$ cat src/rtl/gsa_pkg.sv
// Shared types, defaults and the MISR step function for gate_sig_analyzer.
package gsa_pkg;

  typedef logic [1:0] gsa_state_t;

  localparam gsa_state_t StIdle = 2'd0;
  localparam gsa_state_t StRun  = 2'd1;
  localparam gsa_state_t StDone = 2'd2;

  localparam logic [15:0] DefaultPoly = 16'h1021;
  localparam logic [15:0] DefaultSeed = 16'h0000;

  // Width-generic MISR step; callers zero-extend to 64 bits and keep the low w bits.
  function automatic logic [63:0] misr_next(input logic [63:0] s, input logic [63:0] r,
                                            input logic [63:0] poly, input int unsigned w);
    logic [63:0] mask;
    logic [63:0] res;
    mask = (w >= 64) ? '1 : ((64'd1 << w) - 64'd1);
    res  = (s << 1) ^ r;
    if (s[6'(w - 1)]) res = res ^ poly;
    return res & mask;
  endfunction

endpackage

$ cat src/rtl/gate_sig_analyzer_if.sv
// Sweep control, response and result signals of gate_sig_analyzer.
interface gate_sig_analyzer_if #(
  parameter int unsigned IN_W  = 5,
  parameter int unsigned SIG_W = 16,
  parameter int unsigned CNT_W = 9
);
  logic             start;
  logic             resp_valid;
  logic [IN_W-1:0]  resp;
  logic [SIG_W-1:0] expected_sig;
  logic             busy;
  logic             done;
  logic             pass;
  logic [SIG_W-1:0] signature;
  logic [CNT_W:0]   vec_count;
  logic             timeout;

  modport master (
    output start, resp_valid, resp, expected_sig,
    input  busy, done, pass, signature, vec_count, timeout
  );

  modport slave (
    input  start, resp_valid, resp, expected_sig,
    output busy, done, pass, signature, vec_count, timeout
  );
endinterface

$ cat src/rtl/gsa_misr.sv
// Signature register: loads SEED on load_seed, folds resp in on shift_en.
module gsa_misr
  import gsa_pkg::*;
#(
  parameter int unsigned      IN_W  = 5,
  parameter int unsigned      SIG_W = 16,
  parameter logic [SIG_W-1:0] POLY  = SIG_W'(DefaultPoly),
  parameter logic [SIG_W-1:0] SEED  = SIG_W'(DefaultSeed)
) (
  input  logic             clk,
  input  logic             rst_n,
  input  logic             load_seed,
  input  logic             shift_en,
  input  logic [IN_W-1:0]  resp,
  output logic [SIG_W-1:0] sig,
  output logic [SIG_W-1:0] sig_next
);

  logic [SIG_W-1:0] sig_q;
  logic [63:0]      nxt_full;
  logic             unused_nxt_hi;

  assign nxt_full      = misr_next(64'(sig_q), 64'(resp), 64'(POLY), SIG_W);
  assign sig_next      = nxt_full[SIG_W-1:0];
  assign unused_nxt_hi = ^nxt_full[63:SIG_W];
  assign sig           = sig_q;

  always_ff @(posedge clk or negedge rst_n) begin
    if (!rst_n) begin
      sig_q <= SEED;
    end else if (load_seed) begin
      sig_q <= SEED;
    end else if (shift_en) begin
      sig_q <= sig_next;
    end
  end

endmodule

$ cat src/rtl/gate_sig_analyzer.sv
// Response compactor: folds 2^CNT_W samples into a MISR and compares with a golden value.
// Optional watchdog abort enabled by defining GSA_TIMEOUT_EN.
module gate_sig_analyzer
  import gsa_pkg::*;
#(
  parameter int unsigned      IN_W  = 5,
  parameter int unsigned      SIG_W = 16,
  parameter int unsigned      CNT_W = 9,
  parameter logic [SIG_W-1:0] POLY  = SIG_W'(DefaultPoly),
  parameter logic [SIG_W-1:0] SEED  = SIG_W'(DefaultSeed),
  parameter int unsigned      TO_W  = 8
) (
  input logic                clk,
  input logic                rst_n,
  gate_sig_analyzer_if.slave bus
);

  localparam logic [CNT_W:0] LastCnt = {1'b0, {CNT_W{1'b1}}};

  gsa_state_t       state_q, state_d;
  logic [CNT_W:0]   cnt_q, cnt_d;
  logic             pass_q, pass_d;
  logic             load_seed, shift_en;
  logic [SIG_W-1:0] sig, sig_next;

  gsa_misr #(
    .IN_W (IN_W),
    .SIG_W(SIG_W),
    .POLY (POLY),
    .SEED (SEED)
  ) u_misr (
    .clk      (clk),
    .rst_n    (rst_n),
    .load_seed(load_seed),
    .shift_en (shift_en),
    .resp     (bus.resp),
    .sig      (sig),
    .sig_next (sig_next)
  );

`ifdef GSA_TIMEOUT_EN
  // Counter value on the edge before it reaches 2^TO_W-1; DONE is entered on that edge.
  localparam logic [TO_W-1:0] ToLast = {{(TO_W-1){1'b1}}, 1'b0};
  logic [TO_W-1:0] to_cnt_q, to_cnt_d;
  logic            timeout_q, timeout_d;
`else
  logic unused_to_w;
  assign unused_to_w = ^TO_W;
`endif

  always_comb begin
    state_d   = state_q;
    cnt_d     = cnt_q;
    pass_d    = pass_q;
    load_seed = 1'b0;
    shift_en  = 1'b0;
`ifdef GSA_TIMEOUT_EN
    to_cnt_d  = to_cnt_q;
    timeout_d = timeout_q;
`endif
    case (state_q)
      StIdle, StDone: begin
        if (bus.start) begin
          state_d   = StRun;
          load_seed = 1'b1;
          cnt_d     = '0;
          pass_d    = 1'b0;
`ifdef GSA_TIMEOUT_EN
          to_cnt_d  = '0;
          timeout_d = 1'b0;
`endif
        end
      end
      StRun: begin
        if (bus.resp_valid) begin
          shift_en = 1'b1;
          cnt_d    = cnt_q + 1'b1;
`ifdef GSA_TIMEOUT_EN
          to_cnt_d = '0;
`endif
          if (cnt_q == LastCnt) begin
            state_d = StDone;
            pass_d  = (sig_next == bus.expected_sig);
          end
        end
`ifdef GSA_TIMEOUT_EN
        else if (to_cnt_q == ToLast) begin
          state_d   = StDone;
          to_cnt_d  = to_cnt_q + 1'b1;
          timeout_d = 1'b1;
          pass_d    = 1'b0;
        end else begin
          to_cnt_d = to_cnt_q + 1'b1;
        end
`endif
      end
      default: state_d = StIdle;
    endcase
  end

  always_ff @(posedge clk or negedge rst_n) begin
    if (!rst_n) begin
      state_q <= StIdle;
      cnt_q   <= '0;
      pass_q  <= 1'b0;
    end else begin
      state_q <= state_d;
      cnt_q   <= cnt_d;
      pass_q  <= pass_d;
    end
  end

`ifdef GSA_TIMEOUT_EN
  always_ff @(posedge clk or negedge rst_n) begin
    if (!rst_n) begin
      to_cnt_q  <= '0;
      timeout_q <= 1'b0;
    end else begin
      to_cnt_q  <= to_cnt_d;
      timeout_q <= timeout_d;
    end
  end
  assign bus.timeout = timeout_q;
`else
  assign bus.timeout = 1'b0;
`endif

  assign bus.busy      = (state_q == StRun);
  assign bus.done      = (state_q == StDone);
  assign bus.pass      = pass_q;
  assign bus.signature = sig;
  assign bus.vec_count = cnt_q;

endmodule

$ cat src/flat_wrapper.sv
// flat-port wrapper written by rule: the top's interface ports become plain ports
module gate_sig_analyzer_flat import gsa_pkg::*;
#(
  parameter int unsigned      IN_W  = 5,
  parameter int unsigned      SIG_W = 16,
  parameter int unsigned      CNT_W = 9,
  parameter logic [SIG_W-1:0] POLY  = SIG_W'(DefaultPoly),
  parameter logic [SIG_W-1:0] SEED  = SIG_W'(DefaultSeed),
  parameter int unsigned      TO_W  = 8
)
  (clk, rst_n, bus_start, bus_resp_valid, bus_resp, bus_expected_sig, bus_busy, bus_done, bus_pass, bus_signature, bus_vec_count, bus_timeout);
  gate_sig_analyzer_if #(.IN_W(IN_W), .SIG_W(SIG_W), .CNT_W(CNT_W)) bus_i ();
  input logic clk;
  input logic rst_n;
  input wire logic [$bits(bus_i.start)-1:0] bus_start;
  input wire logic [$bits(bus_i.resp_valid)-1:0] bus_resp_valid;
  input wire logic [$bits(bus_i.resp)-1:0] bus_resp;
  input wire logic [$bits(bus_i.expected_sig)-1:0] bus_expected_sig;
  output wire logic [$bits(bus_i.busy)-1:0] bus_busy;
  output wire logic [$bits(bus_i.done)-1:0] bus_done;
  output wire logic [$bits(bus_i.pass)-1:0] bus_pass;
  output wire logic [$bits(bus_i.signature)-1:0] bus_signature;
  output wire logic [$bits(bus_i.vec_count)-1:0] bus_vec_count;
  output wire logic [$bits(bus_i.timeout)-1:0] bus_timeout;
  assign bus_i.start = bus_start;
  assign bus_i.resp_valid = bus_resp_valid;
  assign bus_i.resp = bus_resp;
  assign bus_i.expected_sig = bus_expected_sig;
  assign bus_busy = bus_i.busy;
  assign bus_done = bus_i.done;
  assign bus_pass = bus_i.pass;
  assign bus_signature = bus_i.signature;
  assign bus_vec_count = bus_i.vec_count;
  assign bus_timeout = bus_i.timeout;
  gate_sig_analyzer #(.IN_W(IN_W), .SIG_W(SIG_W), .CNT_W(CNT_W), .POLY(POLY), .SEED(SEED), .TO_W(TO_W)) u_core (.clk(clk), .rst_n(rst_n), .bus(bus_i));
endmodule
$ cat config.mk
export PLATFORM = ihp-sg13g2
export DESIGN_NAME = gate_sig_analyzer_flat
export DESIGN_NICKNAME = d
export VERILOG_FILES = /design/src/rtl/gsa_pkg.sv /design/src/rtl/gate_sig_analyzer_if.sv /design/src/rtl/gsa_misr.sv /design/src/rtl/gate_sig_analyzer.sv /design/src/flat_wrapper.sv
export SDC_FILE = /design/constraint.sdc
export NUM_CORES = 1
export LEC_CHECK = 0
export BUFFER_PORTS_ARGS = -buffer_cell sg13g2_buf_1
export CORE_MARGIN = 24
export CORE_UTILIZATION = 40
export CTS_BUF_LIST = sg13g2_buf_4 sg13g2_buf_8 sg13g2_buf_16
export DETAILED_ROUTE_END_ITERATION = 8
export GPL_ROUTABILITY_DRIVEN = 0
export GPL_TIMING_DRIVEN = 0
export PLACE_DENSITY_LB_ADDON = 0.1
export SLEW_MARGIN = 20
export SYNTH_ARGS = -nofsm -noshare
export SYNTH_HDL_FRONTEND = slang
export SYNTH_SLANG_ARGS = --single-unit
$ cat constraint.sdc
create_clock -name clk -period 1.5 [get_ports clk]
set_input_delay 0.3 -clock clk [delete_from_list [all_inputs] [get_ports clk]]
set_output_delay 0.3 -clock clk [all_outputs]
set_load 0.01 [all_outputs]
; ---- Yosys cells after proc, flatten, opt, wreduce, memory -nomap -nowiden
; Index checks and enable logic that the tools add are counted.
[totals]
inputBits = 25
ff_bits = 29
wordCells = 39
output_inout_bits = 30
[classes]
n_addsub = 1
n_eq_ne = 7
n_mux = 18
bitwise = 2
reduce_logical = 7
[ops]
columns = op, n
row1 = $mux 16, 2
row2 = $mux 10, 2
row3 = $pmux 10 s2, 1
row4 = $eq 16x16->1, 1
row5 = $xor 16x5->16, 1
row6 = $mux 13, 1
row7 = $add 10x1->10 const B, 1
row8 = $eq 10x9->1 const B, 1
row9 = $mux 1, 7
row10 = $mux 2, 3
row11 = $reduce_and 3->1, 2
row12 = $ne 2x2->1 const B, 2
row13 = $pmux 2 s2, 1
row14 = $reduce_and 4->1, 1
row15 = $reduce_bool 2->1, 2
row16 = $not 3->3, 1
row17 = $eq 2x1->1 const B, 1
row18 = $eq 2x2->1 const B, 1
row19 = $logic_not 2->1, 1
row20 = $ne 2x1->1 const B, 1
row21 = $pmux 1 s2, 1
row22 = $reduce_or 2->1, 1

; ---- Depth between registers and ports, before layout
; Gate-level depths: netlist of the first run.
[depth]
depth_word = 7
ltp_mapped = 7
mapped_depth_nobuf = 6

; ---- Cells and area by module
; A second synthesis of the first run with hierarchy kept.
[unflattened]
hier_cells = 182
hier_area_um2 = 3055.2
[modules_own_cells]
columns = mod, cells_per_inst, instances, seq_area_each_um2, area_per_inst_um2
row1 = gate_sig_analyzer, 104, 1, 636.9, 1565.6
row2 = gsa_misr, 78, 1, 783.8, 1489.6

; ---- Least setup slack after synthesis of the first run
; No wires, ideal clock.
[synth_path]
kind = register to register
startpoint = register u_core.cnt_q[0] (netlist: u_core.bus.vec_count[0])
endpoint = register u_core.pass_q (netlist: u_core.bus.pass)
n_path_buf = 1
arrival_time_ns = 1.014
stages_incl_launch_ff = 7
synth_period_minus_slack_ns = 1.136
setup_time_ns = 0.122
slack_ns = 0.364
required_ns = 1.378
cell_sequence = dfrbpq_1 -> and4_1 -> buf_8 -> nand3_1 -> nand3b_1 -> nand2_1 -> mux2_1
[synth_via]
elab_chain_len = 3
[synth_lines]
columns = element, line_no
row1 = start: declaration, gate_sig_analyzer.sv:21  ; logic [CNT_W:0] cnt_q, cnt_d;
row2 = start signal: assignment, gate_sig_analyzer.sv:108  ; cnt_q <= cnt_d;
row3 = $eq 10x9->1, gate_sig_analyzer.sv:81  ; if (cnt_q == LastCnt) begin
row4 = $ne 2x1->1 (no line), --
row5 = $reduce_and 4->1 (no line), --
row6 = end signal: assignment, gate_sig_analyzer.sv:109  ; pass_q <= pass_d;
row7 = end: declaration, gate_sig_analyzer.sv:22  ; logic pass_q, pass_d;
; No other way between the ends.
; A chain may end at the register's enable or synchronous reset.

; ---- Worst setup path in the final report of the first run
; Same ends and word-level chain as after synthesis.

==> impl_metrics.tcl, run 1 <==
set metrics [dict create \
    die_y_um 132 \
    post-route-period-util 0.908 \
    period_needed_ps 1360 \
    ant_nets 0 \
    fmaxAchievable_mhz 734 \
    vias_per_cell 5.83 \
    rr_endpoint "u_core.bus.pass$_DFFE_PN0P_" \
    final_util 0.520 \
    htreeDepth 3 \
    initial_core_util 0.426 \
    worst_pin_slew_ps 256 \
    grt-busiest-layer "Metal2" \
    drc_errors 0 \
    synth_area_leaders "dfrbpq_1, o21ai_1, xor2_1" \
    worstReg2RegStart "u_core.bus.vec_count[0]$_DFFE_PN0P_" \
    drive_gt1_frac 0.0551 \
    hold_class "reg2reg" \
    first_pass_iters 4 \
    totalWireLength_um 6750 \
    cts_tree "built" \
    rows 21 \
    synth_seq_cells 29 \
    p_sw_frac 0.264 \
    num-nets-final 278 \
    end_kind "register" \
    finalHoldViolations 0 \
    status "complete, no violations" \
    syn_avg_cell_area_um2 16.2 \
    slew_headroom 0.898 \
    grt_pass1_wl_um 10500 \
    port_buffers 53 \
    p_seq_frac 0.605 \
    path_buf_inv 2 \
    post_cts_resized 0 \
    num_vias 1480 \
    clock_skew_ps 4.61 \
    synth_area_um2 2840 \
    min_from "u_core.u_misr.sig[0]$_DFFE_PN0P_" \
    area_growth_pct 22.0 \
    cts-root-buf "buf_4" \
    antenna_found_initial 0 \
    reg2reg_slack_ps 140 \
    clk_pin_slew_ps 40 \
    cp.required_ps 1600 \
    power_leakage_nw 211 \
    metal4_usage 0.000525 \
    synth_top_area_frac 0.500 \
    crit_chain "buf_1 -> and4_1 -> buf_8 -> nand3_1 -> nand3b_1 -> nand2_1 -> mux2_1" \
    setup-violations-final 0 \
    timing.max_cap.violations 0 \
    cpLargestDelayFamily "simple AND/OR/NAND/NOR gates" \
    detail_route.iter0.violations 58 \
    synth.yosys.seq_area_share 0.500 \
    slew_violations 0 \
    path_class "reg2reg" \
    startpoint_type "register" \
    ir_drop_v 0.00662 \
    die_area_um2 17500 \
    diodes 0 \
    synth_top_area_cell "dfrbpq_1" \
    worstHoldPathCells 2 \
    hold_buffers 0 \
    io_pins 55 \
    p_per_area_nw_per_um2 701 \
    min_to "u_core.u_misr.sig[0]$_DFFE_PN0P_" \
    use_metal3 0.0849 \
    p_int_w 0.00179 \
    grt_pass1_vias 1510 \
    ff2ff_path_depth 7 \
    coreArea_um2 6670 \
    post-cts-setup-buffers 0 \
    dp_hpwl_um 5500 \
    overflow 0 \
    die_w_um 132 \
    tritoncts.num_buffers 9 \
    synth_cell_type_count 28 \
    cp_slowest_stage_delay_ps 210 \
    clkPwrFrac 0.169 \
    cp.arrival_ps 1460 \
    wire_per_inst_um 26.6 \
    switchingPower_w 0.000641 \
    track_usage 0.0555 \
    crit_slowest_cell "and4_1" \
    power_frac_comb 0.226 \
    fin_tns_setup_ps 0 \
    use_metal2 0.143 \
    fanout_violations 0 \
    yosysWarnings 1 \
    insertion_delay_ps 220 \
    cts.sinks 29 \
    critPathMaxFanout 8 \
    synth_nets 201 \
    netlist_instances 176 \
    grt_setup_unrepaired "no" \
    cts_buffer_depth 2 \
    nWellTaps 0 \
    grt_max_degree 9 \
]
## per-layer routing
layer,wire (um),share of wire
Metal2,3550,0.53
Metal3,3020,0.45
Metal4,183,0.027
Metal5,0,0
## cell families after synthesis
family | Yosys count | share of synthesized area
buf+inv | 24 | 0.0581
xor+xnor | 23 | 0.117
other cells | 1 | 0.00255
simple gates | 62 | 0.197
compound gates | 36 | 0.119
flops | 29 | 0.500
mux | 1 | 0.00638
## worst max-delay path by stage
stage                                              startpoint                                  end  slack, ps  cells past startpoint
after global placement    u_core.bus.vec_count[0]$_DFFE_PN0P_          u_core.bus.pass$_DFFE_PN0P_        250                      6
after CTS                       u_core.state_q[1]$_DFFE_PN0P_  u_core.bus.vec_count[7]$_DFFE_PN0P_        140                      9
after floorplan           u_core.bus.vec_count[0]$_DFFE_PN0P_          u_core.bus.pass$_DFFE_PN0P_        360                      6
after detailed placement                            bus_start  u_core.bus.vec_count[7]$_DFFE_PN0P_        150                      7
after global routing            u_core.state_q[1]$_DFFE_PN0P_  u_core.bus.vec_count[7]$_DFFE_PN0P_         30                      9
final                     u_core.bus.vec_count[0]$_DFFE_PN0P_          u_core.bus.pass$_DFFE_PN0P_        140                      7
## registers in the layout, summed over array words and instances (netlist names)
signal                cells
u_core.bus.pass           1
u_core.bus.vec_count     10
u_core.state_q            2
u_core.u_misr.sig        16
## stage by stage
stage | std cells | power [W] | cell area (um^2) | hold slack, ps | worst slack, ps
after floorplan | 176 | 0.00179 | 2840 | 311 | 364
after global placement | 229 | 0.00201 | 3230 | 296 | 254
after detailed placement | 242 | 0.00205 | 3320 | 300 | 150
after CTS | 254 | 0.00247 | 3470 | 297 | 136
after global routing | 254 | 0.00259 | 3470 | 299 | 28.4
final | 254 | 0.00243 | 3470 | 308 | 138
## power groups by stage
stage | logic [W] | registers, W | clock network [W]
2_1_floorplan | 0.000286 | 0.00150 | 0
3_3_place_gp | 0.000531 | 0.00148 | 0
5_1_grt | 0.000633 | 0.00149 | 0.000462
6_report | 0.000551 | 0.00147 | 0.000411
3_5_place_dp | 0.000560 | 0.00149 | 0
4_1_cts | 0.000567 | 0.00147 | 0.000426
## cells in the mapped netlist (all sizes together)
library cell  count
nand2b            3
a22oi             3
buf               8
xnor2             9
nand4             5
nor2              5
nand3b            1
o21ai            28
nand3            17
nor3              4
xor2             14
nand2            16
and4              2
tielo             1
mux2              1
a21oi             4
dfrbpq           29
a221oi            1
and2              4
nor4              2
nor2b             2
inv              16
or2               1
## worst register-to-register path, stage by stage (launching register included)
cell and delay, ps:
dfrbpq_1 190, buf_1 160, and4_1 210, buf_8 90, nand3_1 140, nand3b_1 200, nand2_1 80, mux2_1 160
## final cells by class
cell class | instances | area (um^2)
flip-flops and latches | 29 | 1420
clock inverters | 3 | 16.3
fillers | 415 | 3200
inverters | 16 | 88.9
tie cells | 1 | 7.26
multi-input cells | 122 | 1250
clock buffers | 9 | 131
repair buffers | 66 | 479
plain buffers | 8 | 76.2
## placed cells by master (no fill, tap or decap), types with 2 or more instances in the layout
master    synthesis  final
buf_1             6     72
dfrbpq_1         29     29
o21ai_1          28     28
inv_1            15     18
nand3_1          17     17
nand2_1          15     15
xor2_1           14     14
xnor2_1           9      9
buf_4             0      9
nand4_1           5      5
nor2_1            5      5
and2_1            4      4
nor3_1            4      4
a21oi_1           4      4
a22oi_1           3      3
nor2b_1           2      2
and4_1            2      2
nand2b_1          2      2
nor4_1            2      2
(Power assumes the default switching activity.)
==> run 2: changes to the inputs <==
==> constraint.sdc (replaced) <==
create_clock -name clk -period 1.5 [get_ports clk]
set_input_delay 0.3 -clock clk [delete_from_list [all_inputs] [get_ports clk]]
set_output_delay 0.3 -clock clk [all_outputs]
set_load 0.1 [all_outputs]
==> run 2 against run 1 <==
Against the previous run:
- cell count unchanged
- flip-flop and latch count did not move
- clock-buffer cell count stayed put
- register-to-register slack about the same
- non-clock buffer count did not move
- via count shrank 0.41%
- critical path depth unchanged
- worst hold slack unchanged
- die area unchanged
- first-iteration DRC count increased by 22%
- wire length is 0.13% lower
==> impl_metrics.tcl, run 2 (synthesis gave the netlist of run 1 again) <==
set metrics [dict create \
    insertion_delay_ps 220 \
    num_vias 1474 \
    startpoint_type "register" \
    io_pins 55 \
    setup-violations-final 0 \
    grt_pass1_vias 1510 \
    ir_drop_v 0.00864 \
    initial_core_util 0.426 \
    area_growth_pct 22.1 \
    ant_nets 0 \
    num-nets-final 278 \
    diodes 0 \
    end_kind "register" \
    final_common_cell "buf_1" \
    nWellTaps 0 \
    dp_hpwl_um 5500 \
    place_inst 242 \
    overflow 0 \
    cp.arrival_ps 1460 \
    period_needed_ps 1360 \
    detail_route.iter0.violations 71 \
    final_cell_mix "buf_1, dfrbpq_1, o21ai_1" \
    final_cells 254 \
    fanout_violations 0 \
    status "complete, no violations" \
    clk_pin_slew_ps 40 \
    critPathMaxFanout 8 \
    path_class "reg2reg" \
    totalWireLength_um 6740 \
    antenna_found_initial 0 \
    grt_setup_unrepaired "no" \
    fmaxAchievable_mhz 735 \
    cts-root-buf "buf_4" \
    clock_skew_ps 3.71 \
    drc_errors 0 \
    p_per_area_nw_per_um2 888 \
    die_w_um 132 \
    reg2reg_slack_ps 140 \
    timing.max_cap.violations 0 \
    seqCellArea_um2 1420 \
    hold_class "reg2reg" \
    power_leakage_nw 211 \
    wire_per_inst_um 26.6 \
    slew_headroom 0.829 \
    grt_max_degree 9 \
    dp_slack_ps 150 \
    coreArea_um2 6670 \
    die_area_um2 17500 \
    cts_tree "built" \
    finalHoldViolations 0 \
    rows 21 \
    vias_per_cell 5.80 \
    worst_pin_slew_ps 429 \
    largest_reg_flops 16 \
    post-route-period-util 0.907 \
    first_pass_iters 4 \
    fillCellCount 415 \
    slew_violations 0 \
    htreeDepth 3 \
    drive_gt1_frac 0.0591 \
    cp.required_ps 1600 \
    cts_buffer_depth 2 \
    cts.sinks 29 \
    post-cts-setup-buffers 0 \
    tritoncts.num_buffers 9 \
    grt_pass1_wl_um 10500 \
    fin_tns_setup_ps 0 \
    die_y_um 132 \
    port_buffers 53 \
    layout_setup_ws_ps 140 \
    track_usage 0.0555 \
    multi_input_area_um2 1250 \
]
[run 2: cell type report]
class,count,area share
buffer,8,0.0220
clock buffer,9,0.0376
clock inverter,3,0.00470
inverter,16,0.0256
multi-input combinational,122,0.360
sequential,29,0.409
tie,1,0.00209
timing repair buffer,66,0.139
[run 2: what timing repair did]
action | 4_1_cts | 5_1_grt
setup endpoints to repair | 0 | 1
gates resized for setup | 0 | 1
hold buffers | 0 | 0
[run 2: power breakdown]
part           switching, W  internal [W]  total [W]
Clock              0.000185      0.000225   0.000410
Combinational      0.000959      0.000244    0.00120
Sequential         0.000147       0.00132    0.00147
Total               0.00129       0.00179    0.00308
[run 2: final timing paths]
check / start / endpoint / depth (start not counted)
worst max-delay path: u_core.bus.vec_count[0]$_DFFE_PN0P_ / u_core.bus.pass$_DFFE_PN0P_ / 7
worst min-delay path: u_core.u_misr.sig[0]$_DFFE_PN0P_ / u_core.u_misr.sig[0]$_DFFE_PN0P_ / 2
worst max register to register: u_core.bus.vec_count[0]$_DFFE_PN0P_ / u_core.bus.pass$_DFFE_PN0P_ / 7
worst min register to register: u_core.u_misr.sig[0]$_DFFE_PN0P_ / u_core.u_misr.sig[0]$_DFFE_PN0P_ / 2
max in group asynchronous: rst_n / u_core.bus.pass$_DFFE_PN0P_ / 3
min in group asynchronous: rst_n / u_core.bus.vec_count[2]$_DFFE_PN0P_ / 3
[run 2: critical path, cell delays in order, from the launching register on]
cell and delay [ps]:
dfrbpq_1 190, buf_1 160, and4_1 210, buf_8 90, nand3_1 140, nand3b_1 200, nand2_1 80, mux2_1 160
[run 2: metrics by stage]
step / utilization / hold slack [ps] / area, um^2 / total power [W]
global placement: 0.484 / 296 / 3230 / 0.00266
CTS: 0.520 / 297 / 3470 / 0.00312
finish: 0.521 / 308 / 3470 / 0.00308
global route: 0.521 / 299 / 3470 / 0.00324
detailed placement: 0.498 / 300 / 3320 / 0.00270
floorplan: - / 337 / 2840 / 0.00244
[run 2: layer usage]
metal | global-route usage | up-vias | share of wire | wire length (um)
Metal1 | - | 778 | - | -
Metal4 | 0.000525 | 0 | 0.027 | 183
Metal2 | 0.143 | 666 | 0.53 | 3560
Metal5 | 0 | - | 0 | 0
Metal3 | 0.0849 | 30 | 0.44 | 3000
